## src/rtl/stream_pkg.sv

```systemverilog
// Shared constants for the stream reduce / result capture path.
//   DEFAULT_WIDTH : data width of reduced sums
//   DEFAULT_DEPTH : default result FIFO depth
//   DROP_CNT_W    : width of the saturating drop counter
//   TOTAL_CNT_W   : width of the wrapping accepted-sample counter
package stream_pkg;
   localparam int DEFAULT_WIDTH = 32;
   localparam int DEFAULT_DEPTH = 8;
   localparam int DROP_CNT_W    = 16;
   localparam int TOTAL_CNT_W   = 32;
endpackage

```

## src/rtl/fifo_regfile.sv

```systemverilog
// DEPTH x WIDTH register array, one synchronous write port and one
// asynchronous read port. Contents are intentionally not reset.
// Ports:
//   CLK   : clock
//   we    : write enable
//   waddr : write address
//   wdata : write data
//   raddr : read address
//   rdata : read data (combinational)
module fifo_regfile #(
   parameter int WIDTH = 32,
   parameter int DEPTH = 8,
   parameter int AW    = 3
) (
   input  logic             CLK,
   input  logic             we,
   input  logic [AW-1:0]    waddr,
   input  logic [WIDTH-1:0] wdata,
   input  logic [AW-1:0]    raddr,
   output logic [WIDTH-1:0] rdata
);

   logic [WIDTH-1:0] mem [DEPTH];

   always_ff @(posedge CLK) begin
      if (we) mem[waddr] <= wdata;
   end

   assign rdata = mem[raddr];

endmodule

```

## src/rtl/reduce_result_fifo.sv

```systemverilog
// Captures each reduced sum on its vdata pulse into a show-ahead FIFO and
// drains it over a valid/ready handshake. Tracks occupancy, a sticky
// overflow flag, a saturating drop counter and a wrapping accepted counter.
// Ports:
//   CLK, RST      : clock, synchronous active-high reset
//   clear         : synchronous flush of FIFO and statistics
//   zdata, vdata  : upstream sum and its one-cycle valid pulse
//   out_data      : head entry (valid when out_valid)
//   out_valid     : FIFO not empty
//   out_ready     : consumer accepts head entry
//   level         : occupancy 0..DEPTH
//   overflow      : sticky, set on any dropped sample
//   drop_count    : dropped samples, saturating
//   total_count   : accepted samples, wrapping
module reduce_result_fifo
   import stream_pkg::*;
#(
   parameter int WIDTH = DEFAULT_WIDTH,
   parameter int DEPTH = DEFAULT_DEPTH,
   parameter int AW    = 3
) (
   input  logic                          CLK,
   input  logic                          RST,
   input  logic                          clear,
   input  logic signed [WIDTH-1:0]       zdata,
   input  logic                          vdata,
   output logic signed [WIDTH-1:0]       out_data,
   output logic                          out_valid,
   input  logic                          out_ready,
   output logic        [AW:0]            level,
   output logic                          overflow,
   output logic        [DROP_CNT_W-1:0]  drop_count,
   output logic        [TOTAL_CNT_W-1:0] total_count
);

   localparam logic [AW:0] LEVEL_FULL = (AW+1)'(DEPTH);

   logic [AW-1:0] rd_ptr;
   logic [AW-1:0] wr_ptr;
   logic          full;
   logic          pop;
   logic          push_ok;
   logic          drop;
   logic          flush;

   assign flush     = RST | clear;
   assign full      = (level == LEVEL_FULL);
   assign out_valid = (level != '0);
   assign pop       = out_valid & out_ready;
   // A pop in the same cycle frees the slot, so a full FIFO can still accept.
   assign push_ok   = vdata & (~full | pop);
   assign drop      = vdata & full & ~pop;

   fifo_regfile #(
      .WIDTH (WIDTH),
      .DEPTH (DEPTH),
      .AW    (AW)
   ) u_regfile (
      .CLK   (CLK),
      .we    (push_ok & ~flush),
      .waddr (wr_ptr),
      .wdata (zdata),
      .raddr (rd_ptr),
      .rdata (out_data)
   );

   always_ff @(posedge CLK) begin
      if (flush) begin
         rd_ptr      <= '0;
         wr_ptr      <= '0;
         level       <= '0;
         overflow    <= 1'b0;
         drop_count  <= '0;
         total_count <= '0;
      end else begin
         if (pop) rd_ptr <= rd_ptr + AW'(1);
         if (push_ok) begin
            wr_ptr      <= wr_ptr + AW'(1);
            total_count <= total_count + TOTAL_CNT_W'(1);
         end
         case ({push_ok, pop})
            2'b10:   level <= level + (AW+1)'(1);
            2'b01:   level <= level - (AW+1)'(1);
            default: level <= level;
         endcase
         if (drop) begin
            overflow <= 1'b1;
            if (drop_count != {DROP_CNT_W{1'b1}})
               drop_count <= drop_count + DROP_CNT_W'(1);
         end
      end
   end

endmodule

```

## config.mk

```make
export PLATFORM = asap7
export DESIGN_NAME = reduce_result_fifo
export DESIGN_NICKNAME = d
export VERILOG_FILES = /design/src/rtl/stream_pkg.sv /design/src/rtl/fifo_regfile.sv /design/src/rtl/reduce_result_fifo.sv
export SDC_FILE = /design/constraint.sdc
export NUM_CORES = 1
export LEC_CHECK = 0
export BUFFER_PORTS_ARGS = -buffer_cell BUFx2_ASAP7_75t_R
export CAP_MARGIN = 40
export CORE_MARGIN = 2
export CORE_UTILIZATION = 50
export CORNER = BC
export DETAILED_ROUTE_END_ITERATION = 12
export PLACE_DENSITY_LB_ADDON = 0.3
export SYNTH_ARGS = -nofsm -noshare
export SYNTH_HDL_FRONTEND = slang
export SYNTH_SLANG_ARGS = --single-unit
export TNS_END_PERCENT = 5
```

## constraint.sdc

```tcl
# times in ps, capacitances in fF
create_clock -name CLK -period 380 [get_ports CLK]
set_input_delay 57 -clock CLK [delete_from_list [all_inputs] [get_ports CLK]]
set_output_delay 57 -clock CLK [all_outputs]
set_load 2 [all_outputs]
```

==> results of run 1 <==
[routing by layer]
layer / share of wire / global-route usage / up-vias / wire length (µm)
M1: - / - / 5729 / -
M2: 0.41 / 0.186 / 7628 / 1710
M3: 0.46 / 0.156 / 590 / 1910
M4: 0.084 / 0.0276 / 144 / 349
M5: 0.038 / 0.0211 / 4 / 159
M6: 0.0012 / 0 / 0 / 5
M7: 0 / 0 / - / 0
[area by class of cell]
cell class              count  area [µm²]
fillers                  2136         186
clock buffers              62        9.46
repair buffers            152        12.5
inverters                 162        7.10
multi-input cells        1088         104
flip-flops and latches    318        92.8
well taps                 150        4.37
[power groups by stage]
stage	combinational, mW	sequential, mW	clock [mW]
2_1_floorplan	0.338	1.51	0
3_3_place_gp	0.413	1.52	0
3_5_place_dp	0.416	1.51	0
4_1_cts	0.417	1.48	1.08
5_1_grt	0.438	1.48	1.13
6_report	0.414	1.48	1.07
[state kept, by name, summed over array words and instances (netlist names), named ones only]
signal         count
overflow           1
u_regfile.mem    256
level              4
wr_ptr             3
rd_ptr             3
total_count       32
drop_count        16
[final timing paths]
path / slack (ps) / from / to / cells past startpoint
hold / removal: 6 / zdata[20] / u_regfile.mem[1][20]$_DFFE_PP_ / 2
hold reg to reg: 47 / overflow$_SDFFE_PP0P_ / overflow$_SDFFE_PP0P_ / 2
setup reg to reg: 97 / level[2]$_SDFFE_PP0P_ / u_regfile.mem[5][27]$_DFFE_PP_ / 6
setup / recovery: 10 / flip-flop / out_data[28] / 6
[critical path, cell delays in order (launching register included)]
cell,delay [ps]
DFFHQNx2,46
BUFx6f,23
BUFx16f,26
OA211x2,55
OR3x1,21
OA21x2,13
BUFx2,16
[placed cells by master (no fill, tap or decap), types with 5 or more instances in the layout]
master	synthesis	routed
OR5x1	5	5
INVx1	162	161
AND3x1	25	24
BUFx4	0	5
OA211x2	108	108
BUFx3	27	13
OAI21x1	49	49
DFFHQNx1	318	316
OR3x1	52	52
AO21x1	299	299
OA21x2	40	40
OR4x1	21	21
AND2x2	24	24
BUFx2	76	134
BUFx6f	14	11
BUFx4f	4	10
BUFx8	0	36
NAND2x1	108	108
NOR2x1	268	268
XNOR2x2	16	16
OR2x2	43	43
[cell families (layout without fill, tap and decap cells)]
family	Yosys count	after routing
AO/OA/AOI/OAI	503	503
buffers and inverters	283	376
XOR/XNOR	18	18
adder cells (fa/ha/maj)	1	1
flip-flops	318	318
AND/OR/NAND/NOR	566	566
[per-stage QoR]
stage,hold slack [ps],power (mW),cell area [µm²]
after floorplan,45.8,1.85,214
after global placement,46.4,1.93,220
after detailed placement,46.5,1.93,220
after CTS,1.49,2.98,230
after global routing,0.0160,3.04,230
final,6.33,2.96,230
==> impl_metrics.toml, run 1 <==
[status]
status = "finished, final reports clean"

[power_and_ir_drop]
seq_power_share = 0.499
combPwrFrac = 0.140
switching_share = 0.233
power_frac_clock = 0.361
p_int_mw = 2.27
p_per_area_nw_per_um2 = 12800
ir_drop_mv = 4.68
p_switching_mw = 0.689
leakage_nw = 153

[synthesis]
synth_top_area_frac = 0.434
synthAdderAreaFrac = 0.000955
ys_types = 33
yosys.area_share.simple = 0.237
synth_ff_type = "DFFHQNx1"
syn_area_um2 = 214
seq_area_frac_synth = 0.434
synthCells = 1689
synth-compound-area-share = 0.232
ys_seq_elements = 318
syn-num-nets = 1727
netlist_top_cells_area = "DFFHQNx1 (43%), AO21x1 (12%), NOR2x1 (11%)"
ys_warn_count = 1
yosysMostFrequentCell = "DFFHQNx1"
synthArstFlopShare = 0
yosys.area.top_type = "DFFHQNx1"
synth_comb_area_leader = "simple AND/OR/NAND/NOR gates"
synthXorXnorAreaFrac = 0.0135
synthTopCellsByCount = "DFFHQNx1 (318), AO21x1 (299), NOR2x1 (268)"
syn_area_per_cell_um2 = 0.127

[sta]
final-hold-violation-count = 0
fin_crit_sh = 0.974
setup_slack_ps = 9.97
final-setup-viol-count = 0
period_needed_ps = 370
worstMarginPinSlew_ps = 143
grt_setup_unrepaired = "no"
finalMaxSlewViolations = 0
fmax_mhz = 2700
tns_ps = 0
worst_slew_margin_rel = 0.553
finClkSkew_ps = 4.68

[place]
gp_congestion = 0.533
io_buffers = 122
dp_hpwl_um = 2630
post-place-cells = 1865
pre_cts_ws_ps = 100

[floorplan]
design.die.area_um2 = 609
chipWidth_um = 24.7
die_h_um = 24.7
ios = 123
core_area_um2 = 417
num_rows = 75
initial_core_util = 0.513

[final_layout]
fin_util = 0.553
num_antenna_cells = 0
fin_nets = 1799
area_delta_synth_final_pct = 7.77
final_cells = 1932
drive_gt1_frac = 0.262

[detailed_routing]
wl_per_cell_um = 2.14
drc = 0
dr.pass1.iters = 4
via_per_inst = 7.30
postRouteAntennaNets = 0
drt_iter0_markers = 297
wl_um = 4130
vias = 14100

[setup_path]
crit_required_ps = 323
path_max_fanout = 95
critPathArrivalTime_ps = 313
crit_path_start_kind = "flip-flop"
end_kind = "output port"
crit_type = "flip-flop to output port"

[clocking]
cts_buffer_depth = 3
htreeDepth = 2
post_cts_resize_count = 0
cts_made_buffers = 39
root_buffer = "BUFx4"
clk_pin_slew_ps = 12
cts_tree = "done"
cts_setup_buffers = 0
cts_num_sinks = 318
cts_hold_buf = 0
clock_latency_ps = 73

[grt]
grt_pass1_wl_um = 6540
grt_pass1_vias = 12900
globalRouteOverflowTotal = 0
grt_use_total = 0.0800
grt_start_max_net_pins = 129

[hold_path]
worst_hold_path_type = "input pin to flip-flop"

[flow_run]
cap_violations = 0
(Power assumes the default switching activity.)
==> inputs of run 2 (changes only) <==
--- a/config.mk
+++ b/config.mk
@@ -11,7 +11,7 @@
 export CORE_UTILIZATION = 50
 export CORNER = BC
 export DETAILED_ROUTE_END_ITERATION = 12
-export PLACE_DENSITY_LB_ADDON = 0.3
+export PLACE_DENSITY = 0.7
 export SYNTH_ARGS = -nofsm -noshare
 export SYNTH_HDL_FRONTEND = slang
 export SYNTH_SLANG_ARGS = --single-unit
==> run 2 against run 1 <==
The flow now finishes with violations (negative setup slack). First-iteration DRC count grew 16%. Via count shrank 1.2%. Clock skew shrank 0.16 ps. Wire length grew 0.31%. Maximum frequency shrank 5.6%. Critical path type unchanged.
==> impl_metrics.toml, run 2 (same netlist as run 1, synthesis figures left out) <==
[power_and_ir_drop]
p_int_mw = 2.30
power.total_mw = 3.00
p_switching_mw = 0.695
power_frac_clock = 0.369
leakage_nw = 154
combPwrFrac = 0.139
p_per_area_nw_per_um2 = 12900
seq_power_share = 0.492
switching_share = 0.232
ir_drop_mv = 3.80

[setup_path]
cp_top_family = "compound AO/OA/AOI/OAI gates"
rr_worst_depth = 6
crit_required_ps = 323
path_buf_inv = 2
crit_slowest_cell = "OA211x2"
path_depth = 5
crit_path_start_kind = "flip-flop"
crit_type = "flip-flop to output port"
critPathArrivalTime_ps = 335
end_kind = "output port"
path_max_fanout = 95
critPathMaxStageDelay_ps = 60
path_cells = "BUFx8, OA211x2, OR3x1, OA21x2, BUFx2"

[floorplan]
chipWidth_um = 24.7
num_rows = 75
core_area_um2 = 417
die_h_um = 24.7
ios = 123
design.die.area_um2 = 609
initial_core_util = 0.513

[sta]
hold_slack_ps = 6.32
final-hold-violation-count = 0
grt_setup_unrepaired = "no"
worstMarginPinSlew_ps = 253
setup_slack_ps = -11.9
final-setup-viol-count = 14
finalMaxSlewViolations = 0
finClkSkew_ps = 4.52
worst_slew_margin_rel = 0.210
fmax_mhz = 2550
fin_crit_sh = 1.03
period_needed_ps = 392
tns_ps = -86.7

[final_layout]
fin_nets = 1808
multi_input_area_um2 = 104
seq_area_um2 = 92.8
fillers = 2198
drive_gt1_frac = 0.267
area_delta_synth_final_pct = 8.37
reg.largest.list = "u_regfile.mem x256, total_count x32, drop_count x16"
largest_register_ff_count = 256
final_cell_mix = "DFFHQNx1 (316), AO21x1 (299), NOR2x1 (268)"
final_cells = 1945
num_antenna_cells = 0
layout_commonest_cell = "DFFHQNx1"
final_area_um2 = 232
regMostFlops = "u_regfile.mem"
fin_util = 0.556

[detailed_routing]
wl_per_cell_um = 2.13
drc = 0
via_per_inst = 7.16
vias = 13900
wl_um = 4150
postRouteAntennaNets = 0
drt_iter0_markers = 344
dr.pass1.iters = 7

[grt]
grt_pass1_vias = 12800
grt_start_max_net_pins = 96
grt_use_total = 0.0803
grt_pass1_wl_um = 6570
globalRouteOverflowTotal = 0

[clocking]
cts_num_sinks = 318
cts_setup_buffers = 0
cts_made_buffers = 39
root_buffer = "BUFx4"
clk_pin_slew_ps = 12
cts_buffer_depth = 3
clock_latency_ps = 75
cts_tree = "done"
htreeDepth = 2

[status]
status = "complete, but fails checks"
violations = "negative setup slack"

[place]
gp_congestion = 0.556
post-place-cells = 1865
dp_hpwl_um = 2670
io_buffers = 122
pre_cts_ws_ps = 96.6
place_area_um2 = 221

[flow_run]
cap_violations = 0

[hold_path]
hold_depth = 2
worst_hold_path_type = "input pin to flip-flop"
[run 2: power groups by stage]
stage	Sequential (mW)	Clock, mW	Combinational, mW
global route	1.48	1.16	0.439
floorplan	1.51	0	0.338
CTS	1.47	1.12	0.417
finish	1.47	1.11	0.418
detailed placement	1.51	0	0.415
global placement	1.51	0	0.412
[run 2: path summary, 6_finish.rpt]
path | from | to | slack, ps
worst max-delay path | flip-flop | out_data[11] | -12
worst min-delay path | zdata[10] | u_regfile.mem[2][10]$_DFFE_PP_ | 6
worst max register to register | level[2]$_SDFFE_PP0P_ | u_regfile.mem[6][26]$_DFFE_PP_ | 106
worst min register to register | overflow$_SDFFE_PP0P_ | overflow$_SDFFE_PP0P_ | 47
[run 2: layer usage]
layer,vias up,wire (µm),track usage
M7,-,0,0
M6,0,0,0
M5,0,143,0.0211
M4,154,335,0.0249
M3,571,1960,0.160
M2,7455,1710,0.186
M1,5752,-,-
[run 2: layout make-up]
class | count | area share
clock buffers | 65 | 0.0428
clock inverters | 1 | 0.000315
inverters | 162 | 0.0307
multi-input cells | 1088 | 0.449
flip-flops and latches | 318 | 0.401
well taps | 150 | 0.0189
repair buffers | 161 | 0.0574
[run 2: what timing repair did]
item / CTS / global route
hold endpoints to repair: 0 / 77
setup endpoints to repair: 0 / 5
resized for setup: 0 / 1
hold buffers: 0 / 14
==> inputs of run 3 (changes only) <==
--- a/config.mk
+++ b/config.mk
@@ -5,13 +5,14 @@
 export SDC_FILE = /design/constraint.sdc
 export NUM_CORES = 1
 export LEC_CHECK = 0
-export BUFFER_PORTS_ARGS = -buffer_cell BUFx2_ASAP7_75t_R
+export BUFFER_PORTS_ARGS = -buffer_cell BUFx4_ASAP7_75t_R
 export CAP_MARGIN = 40
 export CORE_MARGIN = 2
 export CORE_UTILIZATION = 50
 export CORNER = BC
 export DETAILED_ROUTE_END_ITERATION = 12
 export PLACE_DENSITY = 0.7
+export SKIP_LAST_GASP = 1
 export SYNTH_ARGS = -nofsm -noshare
 export SYNTH_HDL_FRONTEND = slang
 export SYNTH_SLANG_ARGS = --single-unit
==> run 3 against run 2 <==
The flow now finishes without violations. Combinational power grew 4.8%. Flip-flop and latch count unchanged. Clock skew rose by 0.18 ps. Clock power down 7%. Maximum frequency rose by 8.9%. Hold slack gained 0.18 ps. Global-route usage is essentially flat. Critical path type unchanged. Highest routed layer unchanged.
==> impl_metrics.toml, run 3 (same netlist as run 1, synthesis figures left out) <==
[final_layout]
drive_gt1_frac = 0.262
fin_nets = 1794
area_delta_synth_final_pct = 9.19
largest_register_ff_count = 256
num_antenna_cells = 0
layout_commonest_cell = "DFFHQNx1"
seq_area_um2 = 92.8
multi_input_area_um2 = 104
final_cell_mix = "DFFHQNx1 (316), AO21x1 (299), NOR2x1 (268)"
regMostFlops = "u_regfile.mem"
fillers = 2196
final_area_um2 = 233
fin_util = 0.560
reg.largest.list = "u_regfile.mem x256, total_count x32, drop_count x16"

[clocking]
root_buffer = "BUFx4"
cts_made_buffers = 38
cts_buffer_depth = 3
post_cts_resize_count = 0
clock_latency_ps = 73
htreeDepth = 2
cts_hold_buf = 0
cts_num_sinks = 318
cts_tree = "done"
cts_setup_buffers = 0
clk_pin_slew_ps = 12

[sta]
setup_slack_ps = 20.3
grt_setup_unrepaired = "no"
final-setup-viol-count = 0
fin_crit_sh = 0.947
finClkSkew_ps = 4.70
worstMarginPinSlew_ps = 151
fmax_mhz = 2780
worst_slew_margin_rel = 0.529
finalMaxSlewViolations = 0
final-hold-violation-count = 0
tns_ps = 0
period_needed_ps = 360

[floorplan]
die_h_um = 24.7
design.die.area_um2 = 609
initial_core_util = 0.513
ios = 123
chipWidth_um = 24.7
num_rows = 75
core_area_um2 = 417

[power_and_ir_drop]
leakage_nw = 157
p_per_area_nw_per_um2 = 12600
power.total_mw = 2.94
ir_drop_mv = 3.81

[setup_path]
rr_worst_depth = 6
path_depth = 5
path_buf_inv = 2
crit_required_ps = 323
worst-r2r-setup-slack_ps = 107
cp_top_family = "compound AO/OA/AOI/OAI gates"
crit_type = "flip-flop to output port"
endpoint = "out_data[7]"
crit_slowest_cell = "OA211x2"
critPathMaxStageDelay_ps = 59
r2r-end = "u_regfile.mem[2][2]$_DFFE_PP_"
end_kind = "output port"
path_max_fanout = 59
crit_path_start_kind = "flip-flop"
critPathArrivalTime_ps = 303
path_cells = "BUFx3, OA211x2, OR3x1, OA21x2, BUFx4"
reg2reg_from = "level[2]$_SDFFE_PP0P_"

[detailed_routing]
postRouteAntennaNets = 0
vias = 14000
drt_iter0_markers = 329
drc = 0
via_per_inst = 7.25
wl_per_cell_um = 2.17
dr.pass1.iters = 3
wl_um = 4180

[place]
place_area_um2 = 224
gp_congestion = 0.537
dp_hpwl_um = 2610
pre_cts_ws_ps = 106
io_buffers = 122

[flow_run]
cap_violations = 0

[grt]
globalRouteOverflowTotal = 0
grt_pass1_wl_um = 6560
grt_pass1_vias = 12800
grt_use_total = 0.0807
grt_start_max_net_pins = 66

[status]
status = "finished, final reports clean"

[hold_path]
worst_hold_path_type = "input pin to flip-flop"
==> run 3: worst min path at each step <==
stage,start,end,slack [ps],cells past startpoint
CTS,zdata[20],u_regfile.mem[2][20]$_DFFE_PP_,3,2
global placement,overflow$_SDFFE_PP0P_,overflow$_SDFFE_PP0P_,47,2
finish,zdata[23],u_regfile.mem[2][23]$_DFFE_PP_,6,2
global route,zdata[3],u_regfile.mem[3][3]$_DFFE_PP_,2,2
detailed placement,overflow$_SDFFE_PP0P_,overflow$_SDFFE_PP0P_,46,2
floorplan,rd_ptr[1]$_SDFFE_PP0P_,flip-flop,46,2
==> run 3: metal layers <==
metal | track usage | vias to the layer above | routed length (µm)
M6 | 0 | 0 | 0
M4 | 0.0269 | 138 | 347
M3 | 0.161 | 586 | 1970
M5 | 0.0207 | 0 | 153
M1 | - | 5724 | -
M2 | 0.185 | 7567 | 1710
M7 | 0 | - | 0
==> run 3: worst reg2reg max path: cells and delay by family, from the launching register on <==
kind | cells | stage delay (ps)
flip-flops | 1 | 58
AND/OR/NAND/NOR | 3 | 115
buffers and inverters | 1 | 44
AO/OA/AOI/OAI | 2 | 51
==> run 3: area by class of cell <==
cell class,count,area share
tap,150,0.0187
clock buffer,64,0.0390
multi-input combinational,1088,0.446
inverter,162,0.0304
timing repair buffer,148,0.0676
clock inverter,2,0.000625
sequential,318,0.398
==> run 3: through the flow <==
stage / hold WS, ps / std cells
after detailed placement: 46.5 / 1866
final: 6.50 / 1932
after CTS: 3.16 / 1932
after global placement: 46.6 / 1864
after global routing: 1.77 / 1932
after floorplan: 45.8 / 1689
==> run 3: where the power goes <==
group | internal (mW) | switching [mW]
Combinational | 0.271 | 0.166
Clock | 0.578 | 0.453
Sequential | 1.40 | 0.0690
